File: config.mk
export PLATFORM = ihp-sg13g2
export DESIGN_NAME = alu_pipe
export DESIGN_NICKNAME = d
export VERILOG_FILES = /design/src/rtl/alu_pipe.sv
export SDC_FILE = /design/constraint.sdc
export NUM_CORES = 1
export LEC_CHECK = 0
export BUFFER_PORTS_ARGS = -buffer_cell sg13g2_buf_2
export CAP_MARGIN = 20
export CORE_MARGIN = 20
export CORE_UTILIZATION = 45
export DETAILED_ROUTE_END_ITERATION = 16
export HOLD_SLACK_MARGIN = 0.08
export PLACE_DENSITY_LB_ADDON = 0.3
export SYNTH_ARGS = -nofsm -noshare
export SYNTH_HDL_FRONTEND = slang
export SYNTH_SLANG_ARGS = --single-unit
File: constraint.sdc
create_clock -name CLK -period 4.85 [get_ports CLK]
set_input_delay 0.2425 -clock CLK [delete_from_list [all_inputs] [get_ports CLK]]
set_output_delay 0.2425 -clock CLK [all_outputs]
set_load 0.01 [all_outputs]
File: src/rtl/alu_pipe.sv
// alu_pipe: two-stage pipelined MIC-1 ALU with a post-ALU shifter, carry and
// illegal-code flags, valid/ready handshakes and architectural N/Z flags.
module alu_pipe #(
  parameter int unsigned WIDTH        = 32,
  parameter logic [31:0] ILLEGAL_FILL = 32'hABCABCAB
) (
  input  logic             CLK,
  input  logic             RST,
  input  logic             IN_VALID,
  output logic             IN_READY,
  input  logic [WIDTH-1:0] A,
  input  logic [WIDTH-1:0] B,
  input  logic             F0,
  input  logic             F1,
  input  logic             ENA,
  input  logic             ENB,
  input  logic             INVA,
  input  logic             INC,
  input  logic             SLL8,
  input  logic             SRA1,
  output logic             OUT_VALID,
  input  logic             OUT_READY,
  output logic [WIDTH-1:0] C_OUT,
  output logic             N,
  output logic             Z,
  output logic             CARRY,
  output logic             ERR,
  output logic             FLAG_N,
  output logic             FLAG_Z
);

  localparam logic [WIDTH-1:0] FILL = WIDTH'(ILLEGAL_FILL);

  typedef struct packed {
    logic [WIDTH-1:0] res;
    logic             n;
    logic             z;
    logic             carry;
    logic             ill;
    logic             sll8;
    logic             sra1;
  } s1_t;

  typedef struct packed {
    logic [WIDTH-1:0] res;
    logic             n;
    logic             z;
    logic             carry;
    logic             err;
  } s2_t;

  logic [5:0]       code_s;
  logic [WIDTH-1:0] x_s;
  logic [WIDTH-1:0] y_s;
  logic [WIDTH:0]   sum_s;
  logic [WIDTH-1:0] alu_s;
  logic             carry_s;
  logic             ill_s;
  logic [WIDTH-1:0] shift_s;
  logic             shift_err_s;
  logic             s2_adv_s;
  logic             in_xfer_s;
  logic             out_xfer_s;
  logic             s2_load_s;

  logic s1_valid_q, s1_valid_d;
  logic s2_valid_q, s2_valid_d;
  s1_t  s1_q, s1_d;
  s2_t  s2_q, s2_d;
  logic flag_n_q, flag_n_d;
  logic flag_z_q, flag_z_d;

  assign code_s = {F0, F1, ENA, ENB, INVA, INC};

  // Shared adder: X + Y + INC, with the carry out kept in the top bit.
  always_comb begin
    x_s   = ENA ? (INVA ? ~A : A) : (INVA ? {WIDTH{1'b1}} : {WIDTH{1'b0}});
    y_s   = ENB ? B : {WIDTH{1'b0}};
    sum_s = {1'b0, x_s} + {1'b0, y_s} + {{WIDTH{1'b0}}, INC};
  end

  // Function decode; only the listed codes are legal, everything else fills.
  always_comb begin
    alu_s   = FILL;
    carry_s = 1'b0;
    ill_s   = 1'b0;
    case (code_s)
      6'b011000: alu_s = A;
      6'b010100: alu_s = B;
      6'b011010: alu_s = ~A;
      6'b101100: alu_s = ~B;
      6'b001100: alu_s = A & B;
      6'b011100: alu_s = A | B;
      6'b010000: alu_s = {WIDTH{1'b0}};
      6'b111100, 6'b111101, 6'b111001, 6'b110101, 6'b111111,
      6'b110110, 6'b111011, 6'b110001, 6'b110010: begin
        alu_s   = sum_s[WIDTH-1:0];
        carry_s = sum_s[WIDTH];
      end
      default: ill_s = 1'b1;
    endcase
  end

  // Stage-2 shifter; both controls together pass through and flag an error.
  always_comb begin
    shift_s     = s1_q.res;
    shift_err_s = 1'b0;
    case ({s1_q.sll8, s1_q.sra1})
      2'b10:   shift_s = s1_q.res << 4'd8;
      2'b01:   shift_s = {s1_q.res[WIDTH-1], s1_q.res[WIDTH-1:1]};
      2'b11:   shift_err_s = 1'b1;
      default: shift_s = s1_q.res;
    endcase
  end

  assign s2_adv_s   = ~s2_valid_q | OUT_READY;
  assign IN_READY   = ~s1_valid_q | s2_adv_s;
  assign in_xfer_s  = IN_VALID & IN_READY;
  assign out_xfer_s = s2_valid_q & OUT_READY;
  assign s2_load_s  = s2_adv_s & s1_valid_q;

  // Next-state for both stages and the architectural flags; stalls hold.
  always_comb begin
    s1_valid_d = IN_READY ? IN_VALID : s1_valid_q;
    s2_valid_d = s2_adv_s ? s1_valid_q : s2_valid_q;
    s1_d       = s1_q;
    s2_d       = s2_q;
    if (in_xfer_s) begin
      s1_d.res   = alu_s;
      s1_d.n     = alu_s[WIDTH-1];
      s1_d.z     = (alu_s == {WIDTH{1'b0}});
      s1_d.carry = carry_s;
      s1_d.ill   = ill_s;
      s1_d.sll8  = SLL8;
      s1_d.sra1  = SRA1;
    end else begin
      s1_d = s1_q;
    end
    if (s2_load_s) begin
      s2_d.res   = shift_s;
      s2_d.n     = s1_q.n;
      s2_d.z     = s1_q.z;
      s2_d.carry = s1_q.carry;
      s2_d.err   = s1_q.ill | shift_err_s;
    end else begin
      s2_d = s2_q;
    end
    flag_n_d = out_xfer_s ? s2_q.n : flag_n_q;
    flag_z_d = out_xfer_s ? s2_q.z : flag_z_q;
  end

  // Pipeline and flag registers.
  always_ff @(posedge CLK or posedge RST) begin
    if (RST) begin
      s1_valid_q <= 1'b0;
      s2_valid_q <= 1'b0;
      s1_q       <= {$bits(s1_t){1'b0}};
      s2_q       <= {$bits(s2_t){1'b0}};
      flag_n_q   <= 1'b0;
      flag_z_q   <= 1'b0;
    end else begin
      s1_valid_q <= s1_valid_d;
      s2_valid_q <= s2_valid_d;
      s1_q       <= s1_d;
      s2_q       <= s2_d;
      flag_n_q   <= flag_n_d;
      flag_z_q   <= flag_z_d;
    end
  end

  assign OUT_VALID = s2_valid_q;
  assign C_OUT     = s2_q.res;
  assign N         = s2_q.n;
  assign Z         = s2_q.z;
  assign CARRY     = s2_q.carry;
  assign ERR       = s2_q.err;
  assign FLAG_N    = flag_n_q;
  assign FLAG_Z    = flag_z_q;

endmodule

==> results of run 1 <==
[cell type report]
| type | count | area, µm² |
|---|---|---|
| Clock buffer | 17 | 749 |
| Clock inverter | 3 | 16.3 |
| Fill cell | 2083 | 16700 |
| Inverter | 51 | 307 |
| Multi-Input combinational cell | 1049 | 10600 |
| Sequential cell | 77 | 3770 |
| Timing Repair Buffer | 223 | 1830 |
[cells by family (layout without fill, tap and decap cells)]
| group | Yosys count | count (layout) | synth area share (%) |
|---|---|---|---|
| buffers and inverters | 179 | 294 | 9.30 |
| XOR/XNOR | 78 | 78 | 7.14 |
| flip-flops | 77 | 77 | 23.8 |
| AND/OR/NAND/NOR | 529 | 529 | 29.4 |
| multiplexers | 33 | 33 | 3.78 |
| AO/OA/AOI/OAI | 409 | 409 | 26.6 |
[metrics by stage]
step	std cells	area [µm²]	hold slack (ps)	utilization [%]
global route	1420	17300	115	50.9
detailed placement	1400	16500	275	48.6
global placement	1400	16500	274	48.6
CTS	1420	17300	107	50.9
finish	1420	17300	128	50.9
floorplan	1305	15900	262	-
[power groups by stage]
| stage | logic, mW | registers [mW] | clock network, mW |
|---|---|---|---|
| 2_1_floorplan | 0.429 | 1.08 | 0 |
| 4_1_cts | 0.638 | 1.07 | 0.704 |
| 3_5_place_dp | 0.633 | 1.08 | 0 |
| 6_report | 0.643 | 1.07 | 0.693 |
| 5_1_grt | 0.710 | 1.08 | 0.723 |
| 3_3_place_gp | 0.627 | 1.08 | 0 |
[worst min path at each step]
stage	startpoint	end	slack, ps
after detailed placement	ERR$_DFFE_PP0P_	ERR$_DFFE_PP0P_	280
after CTS	IN_VALID	s1_valid_q$_DFFE_PP0P_	110
after floorplan	s1_q[4]$_DFFE_PP0P_	s1_q[4]$_DFFE_PP0P_	260
after global routing	IN_VALID	s1_valid_q$_DFFE_PP0P_	110
after global placement	C_OUT[6]$_DFFE_PP0P_	C_OUT[6]$_DFFE_PP0P_	270
final	IN_VALID	s1_valid_q$_DFFE_PP0P_	130
[cell usage in the layout, fill, tap and decap left out, types with 7 or more instances in the layout]
cell type / instances
o21ai_1: 128
a21o_1: 48
inv_1: 53
nor4_1: 17
nor2_1: 87
buf_16: 16
or3_1: 7
or4_1: 10
nand2_1: 168
a21oi_1: 128
and4_1: 8
nand4_1: 18
nand3b_1: 8
nor2b_1: 21
buf_1: 108
nand2b_1: 30
nor3_1: 33
and2_1: 29
xnor2_1: 65
dfrbpq_1: 77
mux2_1: 33
buf_2: 115
a221oi_1: 34
or2_1: 20
xor2_1: 13
a22oi_1: 65
nand3_1: 53
and3_1: 10
[worst max-delay path, stage by stage]
cell      delay [ps]
buf_2            160
buf_1            230
buf_1            250
buf_1            230
xnor2_1          300
a22oi_1          160
nor2b_1          100
a221oi_1         240
a22oi_1          260
a22oi_1          120
nand4_1          120
a221oi_1         390
nor2_1           200
o21ai_1          130
nand4_1          170
or4_1            240
nor4_2           110
nand4_1          150
o21ai_1          100
[registers in the layout, summed over array words and instances, names as in the netlist]
signal      count
s1_q           37
C_OUT          32
CARRY           1
ERR             1
FLAG_N          1
FLAG_Z          1
N               1
OUT_VALID       1
Z               1
s1_valid_q      1
[metal layers]
metal	global-route usage, %	vias up
Metal1	-	4874
Metal2	24.2	4563
Metal3	16.8	383
Metal4	0.366	10
Metal5	0	-
==> results_dict.tcl, run 1 <==
set metrics [dict create \
    cts_made_buffers 17 \
    drive_gt1_share_pct 10.5 \
    cts_hold_buf 0 \
    insertion_delay_ps 290 \
    crit_arrival_ps 3920 \
    highest_layer "Metal5" \
    peakVddDrop_mv 2.76 \
    die_w_um 228 \
    gr-total-overflow 0 \
    min_path_cells 2 \
    fin_crit_sh_pct 77.5 \
    vias_per_cell 6.92 \
    endpoint "s1_q[4]$_DFFE_PP0P_" \
    cp-end-kind "flip-flop" \
    fin_crit_ps 3760 \
    postSynthAreaPerCell_um2 12.2 \
    n_antenna_cell 0 \
    tightestPinTransition_ps 980 \
    status "finished with violations" \
    clkPwrFrac_pct 28.8 \
    syn_area_um2 15900 \
    synth_cell_type_count 36 \
    finalSetupViolations 0 \
    pre_cts_slack_ps 871 \
    criticalPathCategory "input pin to flip-flop" \
    clockBufferDepth 2 \
    routabilityCongestion 0.534 \
    synth_fp_nets 1381 \
    layout.nets 1495 \
    p_per_area_nw_per_um2 139 \
    wirelength_mm 40.3 \
    synth_top_area_share_pct 23.8 \
    power.switching_mw 0.632 \
    route.metal3.wl_mm 18.8 \
    critPathRequiredTime_ps 5010 \
    ff2ff_setup_slack_ps 2540 \
    clk_pin_slew_ps 30 \
    cts_resized 0 \
    drv_cap 0 \
    die_area_um2 51900 \
    internal_power_mw 1.77 \
    grt_pass1_wl_mm 62.3 \
    htreeDepth 4 \
    critPathLaunch "INVA" \
    drt_pass1_iterations 5 \
    seq_power_share_pct 44.5 \
    vias 9830 \
    ant_nets 0 \
    dpl.hpwl_mm 32.8 \
    clock_skew_ps 6.80 \
    setup_ws_ps 1090 \
    wl_metal2_mm 19.0 \
    cp-start-kind "input pin" \
    synth_area_leaders "dfrbpq_1, nand2_1, a21oi_1" \
    seq_area_frac_synth_pct 23.8 \
    r2r_end "s1_q[4]$_DFFE_PP0P_" \
    fmax_ghz 0.266 \
    tap-cell-count 0 \
    syn_to_final_growth_pct 8.98 \
    cts-root-buf "buf_8" \
    start_util_pct 46.7 \
    switching_share_pct 26.3 \
    ys_warn_count 1 \
    slew_violations 0 \
    critPathMaxFanout 8 \
    violations "max-fanout violations" \
    synth_top_cell_by_area "dfrbpq_1" \
    die_h_um 228 \
    core_region_area_um2 34000 \
    wl_metal4_mm 2.48 \
    rsz0062_at_grt "no" \
    grt_antenna_before_repair 0 \
    hold_violations 0 \
    drc_errors 0 \
    rows 48 \
    reg2reg_from "OUT_VALID$_DFFE_PP0P_" \
    gr-usage-all-layers_pct 10.1 \
    tritoncts "built" \
    cts.sinks 77 \
    first_iter_violations 627 \
    first_global_vias 9501 \
    num_io_pins 116 \
    grt_max_degree 17 \
    port_buffers 115 \
    min_path_type "input pin to flip-flop" \
    power_frac_comb_pct 26.7 \
    tns_ps 0 \
    reg2reg_depth 13 \
    postCtsSetupBuffers 0 \
    slew-limit-headroom_pct 60.9 \
    syn_inst 1305 \
    synth_common_cells "nand2_1, a21oi_1, o21ai_1" \
    synth-seq-cells 77 \
    finalPower_mw 2.41 \
    p_leak_nw 1120 \
    synth_flop_cell "dfrbpq_1" \
    wire_per_inst_um 28.4 \
    drv_fanout 1 \
    synth_most_common_cell "nand2_1" \
]
Note: power is estimated with default switching activity, not from simulation.
==> run 2, diff against run 1 <==
==> constraint.sdc (replaced) <==
create_clock -name CLK -period 3.5 [get_ports CLK]
set_input_delay 0.175 -clock CLK [delete_from_list [all_inputs] [get_ports CLK]]
set_output_delay 0.175 -clock CLK [all_outputs]
set_load 0.01 [all_outputs]
==> run 2 against run 1 <==
Effect of this change:
- the flow still finishes with violations (max-fanout violations)
- register-to-register slack worse by 1300 ps
- final area up 2.2%
- first-iteration DRC count up 17%
==> results_dict.tcl, run 2 (synthesized netlist as in run 1, its figures left out) <==
set metrics [dict create \
    criticalPathCategory "input pin to flip-flop" \
    crit_arrival_ps 3360 \
    grt_pass1_wl_mm 62.4 \
    peakVddDrop_mv 4.16 \
    finalSetupViolations 0 \
    hold_violations 0 \
    htreeDepth 4 \
    ant_nets 0 \
    reg2reg_depth 13 \
    fmax_ghz 0.314 \
    n_antenna_cell 0 \
    largest_reg_flops 37 \
    rsz0062_at_grt "no" \
    layout_commonest_cell "nand2_1" \
    fin_crit_ps 3190 \
    cts_resized 0 \
    rows 48 \
    critPathMaxFanout 8 \
    drv_fanout 1 \
    cp-end-kind "flip-flop" \
    gr-total-overflow 0 \
    cts_made_buffers 17 \
    clockBufferDepth 2 \
    ff2ff_setup_slack_ps 1290 \
    wl_metal2_mm 19.2 \
    dp.cells 1439 \
    min_path_type "input pin to flip-flop" \
    final_cells 1461 \
    core_region_area_um2 34000 \
    holdCritStartpoint "SRA1" \
    critPathLaunch "INVA" \
    die_area_um2 51900 \
    cts-root-buf "buf_8" \
    slew-limit-headroom_pct 76.0 \
    grt_antenna_before_repair 0 \
    tightestPinTransition_ps 602 \
    route.metal3.wl_mm 18.9 \
    drt_pass1_iterations 5 \
    num_io_pins 116 \
    vias_per_cell 6.83 \
    tns_ps 0 \
    drv_cap 0 \
    p_per_area_nw_per_um2 190 \
    reg2reg_from "OUT_VALID$_DFFE_PP0P_" \
    wire_per_inst_um 28.1 \
    first_iter_violations 733 \
    fin_crit_sh_pct 91.1 \
    regMostFlops "s1_q" \
    tritoncts "built" \
    layout.nets 1536 \
    p_leak_nw 1090 \
    die_w_um 228 \
    dpl.hpwl_mm 33.8 \
    die_h_um 228 \
    cts.sinks 77 \
    port_buffers 115 \
    clock_skew_ps 10.8 \
    min_path_cells 2 \
    critPathRequiredTime_ps 3670 \
    final_cell_mix "nand2_1, buf_1, o21ai_1, a21oi_1, buf_2" \
    vias 9980 \
    first_global_vias 9426 \
    grt_max_degree 17 \
    clk_pin_slew_ps 30 \
    drive_gt1_share_pct 11.0 \
    wirelength_mm 41.0 \
    r2r_end "s1_q[4]$_DFFE_PP0P_" \
    status "finished with violations" \
    drc_errors 0 \
    tap-cell-count 0 \
    cp-start-kind "input pin" \
    wl_metal4_mm 2.85 \
    endpoint "s1_q[4]$_DFFE_PP0P_" \
    routabilityCongestion 0.541 \
    slew_violations 0 \
    gr-usage-all-layers_pct 10.2 \
    start_util_pct 46.7 \
    violations "max-fanout violations" \
    insertion_delay_ps 300 \
    syn_to_final_growth_pct 11.4 \
]
## run 2: cell types whose count changed in the layout (fill, tap and decap cells not counted), sizes merged
cell,before,now
dlygate4sd3,0,2
buf,240,279
## run 2: worst min path at each step
stage                                endpoint  slack (ps)
after floorplan           s1_q[4]$_DFFE_PP0P_         260
after global placement        ERR$_DFFE_PP0P_         270
after detailed placement      ERR$_DFFE_PP0P_         280
after CTS                 s1_q[0]$_DFFE_PP0P_          80
after global routing      s1_q[0]$_DFFE_PP0P_          80
final                     s1_q[0]$_DFFE_PP0P_          90
## run 2: per-layer routing
layer | track usage, % | share of wire (%)
Metal5 | 0 | 0.22
Metal2 | 24.6 | 47
Metal4 | 0.230 | 7.0
Metal3 | 16.8 | 46
## run 2: through the flow
stage | worst slack [ps] | power [mW] | util [%] | hold WS, ps | instance area, µm²
floorplan | 701 | 2.09 | - | 262 | 15900
global placement | 171 | 2.38 | 49.7 | 272 | 16900
detailed placement | 62.7 | 2.40 | 49.7 | 277 | 16900
CTS | 370 | 3.36 | 52.0 | 82.7 | 17700
global route | 71.3 | 3.50 | 52.0 | 83.1 | 17700
finish | 312 | 3.35 | 52.0 | 88.7 | 17700
## run 2: critical path, stage by stage
cell	delay, ps
buf_2	60
buf_1	140
buf_1	230
buf_1	220
xnor2_1	320
a22oi_1	160
or3_1	190
a21oi_1	170
nor2_1	90
a22oi_1	110
nand4_1	120
a221oi_1	340
nor2_1	190
o21ai_1	130
nand4_1	170
or4_1	230
nor4_2	90
nand4_1	130
o21ai_1	90
## run 2: cell type report
cell class / count / area (µm²)
fill: 2099 / 16300
multi-input combinational: 1049 / 10600
sequential: 77 / 3770
timing repair buffer: 264 / 2210
clock buffer: 17 / 749
inverter: 51 / 307
clock inverter: 3 / 16.3
## run 2: power breakdown
| part | switching (mW) | internal, mW | total [mW] |
|---|---|---|---|
| clock network | 0.269 | 0.685 | 0.955 |
| logic | 0.530 | 0.382 | 0.912 |
| registers | 0.0819 | 1.40 | 1.48 |
## run 2: repair_timing
action,CTS,global route
setup buffers,0,0
hold buffers,2,0
endpoints found under the hold margin,2,0
==> run 3, diff against run 2 <==
--- a/config.mk
+++ b/config.mk
@@ -5,13 +5,16 @@
 export SDC_FILE = /design/constraint.sdc
 export NUM_CORES = 1
 export LEC_CHECK = 0
+export ABC_AREA = 1
 export BUFFER_PORTS_ARGS = -buffer_cell sg13g2_buf_2
 export CAP_MARGIN = 20
+export CELL_PAD_IN_SITES_DETAIL_PLACEMENT = 0
+export CELL_PAD_IN_SITES_GLOBAL_PLACEMENT = 2
 export CORE_MARGIN = 20
-export CORE_UTILIZATION = 45
+export CORE_UTILIZATION = 35
 export DETAILED_ROUTE_END_ITERATION = 16
 export HOLD_SLACK_MARGIN = 0.08
-export PLACE_DENSITY_LB_ADDON = 0.3
+export PLACE_DENSITY_LB_ADDON = 0.12
 export SYNTH_ARGS = -nofsm -noshare
 export SYNTH_HDL_FRONTEND = slang
 export SYNTH_SLANG_ARGS = --single-unit
==> run 3 against run 2 <==
Effect of this change:
- the run still ends with max-fanout violations unresolved
- non-clock buffer count rose by 27
- final cell count is 12% lower
- sequential power about the same
- critical path type unchanged
- critical endpoint is now s1_q[3]$_DFFE_PP0P_
- largest cell class unchanged
- largest power group unchanged
==> results_dict.tcl, run 3 <==
set metrics [dict create \
    cpLargestDelayFamily "simple AND/OR/NAND/NOR gates" \
    grt_antenna_before_repair 0 \
    vias_per_cell 5.93 \
    ant_nets 0 \
    routabilityCongestion 0.525 \
    drc_errors 0 \
    syn_to_final_growth_pct 23.4 \
    drv_fanout 1 \
    synth_most_common_cell "nand2_1" \
    port_buffers 115 \
    fin_util_pct 44.1 \
    synth-compound-area-share_pct 22.5 \
    min_to "OUT_VALID$_DFFE_PP0P_" \
    layout.nets 1361 \
    holdCritStartpoint "OUT_READY" \
    cp-end-kind "flip-flop" \
    crit_top_cell "nand2_2" \
    power_frac_comb_pct 21.9 \
    fin_crit_ps 3240 \
    clk_pin_slew_ps 30 \
    start_util_pct 35.8 \
    reg2reg_from "OUT_VALID$_DFFE_PP0P_" \
    grt_pass1_wl_mm 49.8 \
    slew_violations 0 \
    synth-seq-cells 77 \
    wl_metal4_um 947 \
    critPathMaxStageDelay_ps 160 \
    drive_gt1_share_pct 13.6 \
    ff2ff_setup_slack_ps 650 \
    crit_path_top_delay_cell "o21ai_1" \
    dp.cells 1247 \
    synth_top_area_share_pct 31.5 \
    gr-usage-all-layers_pct 8.42 \
    cp_num_buf_inv 2 \
    die_h_um 225 \
    rsz0062_at_grt "yes" \
    synth_top_cell_by_area "dfrbpq_1" \
    clock_skew_ps 5.64 \
    min_path_cells 3 \
    slew-limit-headroom_pct 82.7 \
    synth_common_cells "nand2_1, nor2_1, inv_1" \
    vias 7631 \
    n_antenna_cell 0 \
    synthXorXnorAreaFrac_pct 1.46 \
    wire_per_inst_um 25.2 \
    min_path_type "input pin to flip-flop" \
    r2r_end "s1_q[4]$_DFFE_PP0P_" \
    die_w_um 225 \
    cts.sinks 77 \
    crit_arrival_ps 3400 \
    cts_made_buffers 17 \
    setup_ws_ps 264 \
    synth_comb_area_leader "simple AND/OR/NAND/NOR gates" \
    grt_max_degree 17 \
    clkPwrFrac_pct 30.8 \
    seq_area_frac_synth_pct 31.5 \
    internal_power_mw 2.37 \
    p_per_area_nw_per_um2 210 \
    gr-total-overflow 0 \
    criticalPathCategory "input pin to flip-flop" \
    reg2reg_depth 27 \
    seq_power_share_pct 47.3 \
    drv_cap 0 \
    violations "max-fanout violations" \
    critPathRequiredTime_ps 3660 \
    insertion_delay_ps 290 \
    route.metal3.wl_mm 16.3 \
    cts-root-buf "buf_8" \
    synth_flop_cell "dfrbpq_1" \
    rows 48 \
    p_leak_nw 1220 \
    switching_share_pct 23.5 \
    layout_commonest_cell "nand2_1" \
    syn_inst 1030 \
    cp-start-kind "input pin" \
    synth_cell_type_count 29 \
    fin_crit_sh_pct 92.4 \
    die_area_um2 50600 \
    peakVddDrop_mv 3.35 \
    num_io_pins 116 \
    first_global_vias 7655 \
    tap-cell-count 0 \
    synthSimpleGateAreaFrac_pct 32.3 \
    synth_area_leaders "dfrbpq_1, nand2_1, a21oi_1" \
    status "finished with violations" \
    largest_reg_flops 37 \
    syn_area_um2 12000 \
    core_region_area_um2 33400 \
    power.switching_mw 0.729 \
    finalSetupViolations 0 \
    tritoncts "built" \
    final_cell_mix "nand2_1, buf_1, nor2_1" \
    fmax_ghz 0.309 \
    critPathMaxFanout 3 \
    pre_cts_slack_ps -64.8 \
    synth_fp_nets 1106 \
    postSynthAreaPerCell_um2 11.6 \
    regMostFlops "s1_q" \
    htreeDepth 4 \
    clockBufferDepth 2 \
    highest_layer "Metal4" \
    ys_warn_count 1 \
    tightestPinTransition_ps 434 \
    synth.area.mux_share_pct 3.34 \
    drt_pass1_iterations 5 \
    final_cells 1286 \
    hold_violations 0 \
    dpl.hpwl_mm 27.2 \
    wirelength_mm 32.5 \
    wl_metal2_mm 15.2 \
    first_iter_violations 382 \
    fill_cells 2232 \
]
==> run 3: cell families (layout without fill, tap and decap cells) <==
logic type                count (synthesis)  count (layout)
buffers and inverters                   172             428
xor gates and xnor gates                 12              12
muxes                                    22              22
DFF                                      77              77
AOI/OAI and AO/OA                       272             272
and+or+nand+nor                         475             475
==> run 3: stage by stage <==
| stage | power [mW] | instance area (µm²) | hold slack, ps | setup TNS (ps) |
|---|---|---|---|---|
| 2_1_floorplan | 1.86 | 12000 | 268 | 0 |
| 3_3_place_gp | 2.15 | 13800 | 277 | 0 |
| 3_5_place_dp | 2.15 | 13800 | 282 | -75.9 |
| 4_1_cts | 3.11 | 14600 | 95.7 | 0 |
| 5_1_grt | 3.26 | 14800 | 108 | -158 |
| 6_report | 3.10 | 14800 | 113 | 0 |
==> run 3: area by class of cell <==
cell class / instances / area [µm²] / share of cell area (%)
multi-input combinational: 781 / 7140 / 48.3
sequential: 77 / 3770 / 25.5
timing repair buffer: 291 / 2450 / 16.6
clock buffer: 17 / 749 / 5.08
inverter: 117 / 637 / 4.31
clock inverter: 3 / 16.3 / 0.111
==> run 3: worst min-delay path: cells and delay by family <==
family / cells / cell delay, ps
buf+inv: 1 / 60
simple gates: 2 / 140
==> run 3: what timing repair did <==
item / CTS / global route
hold buffers: 3 / 0
hold endpoints to repair: 3 / 0
resized for setup: 0 / 7
setup buffers: 0 / 16
setup endpoints to repair: 0 / 5
==> run 3: power groups by stage <==
stage / sequential (mW) / clock, mW / combinational (mW)
floorplan: 1.48 / 0 / 0.376
global placement: 1.48 / 0 / 0.669
detailed placement: 1.48 / 0 / 0.666
CTS: 1.47 / 0.971 / 0.672
global route: 1.49 / 1.00 / 0.763
finish: 1.47 / 0.955 / 0.678
==> run 3: how the worst max path moves through the flow <==
| stage | cells past startpoint | from | slack [ps] | to |
|---|---|---|---|---|
| final | 42 | ENA | 260 | s1_q[3]$_DFFE_PP0P_ |
| after global routing | 42 | INVA | -50 | s1_q[4]$_DFFE_PP0P_ |
| after CTS | 40 | INVA | 240 | s1_q[4]$_DFFE_PP0P_ |
| after detailed placement | 40 | INVA | -60 | s1_q[4]$_DFFE_PP0P_ |
| after global placement | 42 | INVA | 40 | s1_q[4]$_DFFE_PP0P_ |
| after floorplan | 41 | ENA | 310 | s1_q[4]$_DFFE_PP0P_ |
==> run 3: routing by layer <==
metal	track usage [%]	vias to the layer above
Metal3	15.3	165
Metal4	0	0
Metal2	18.7	3452
Metal1	-	4014
Metal5	0	-
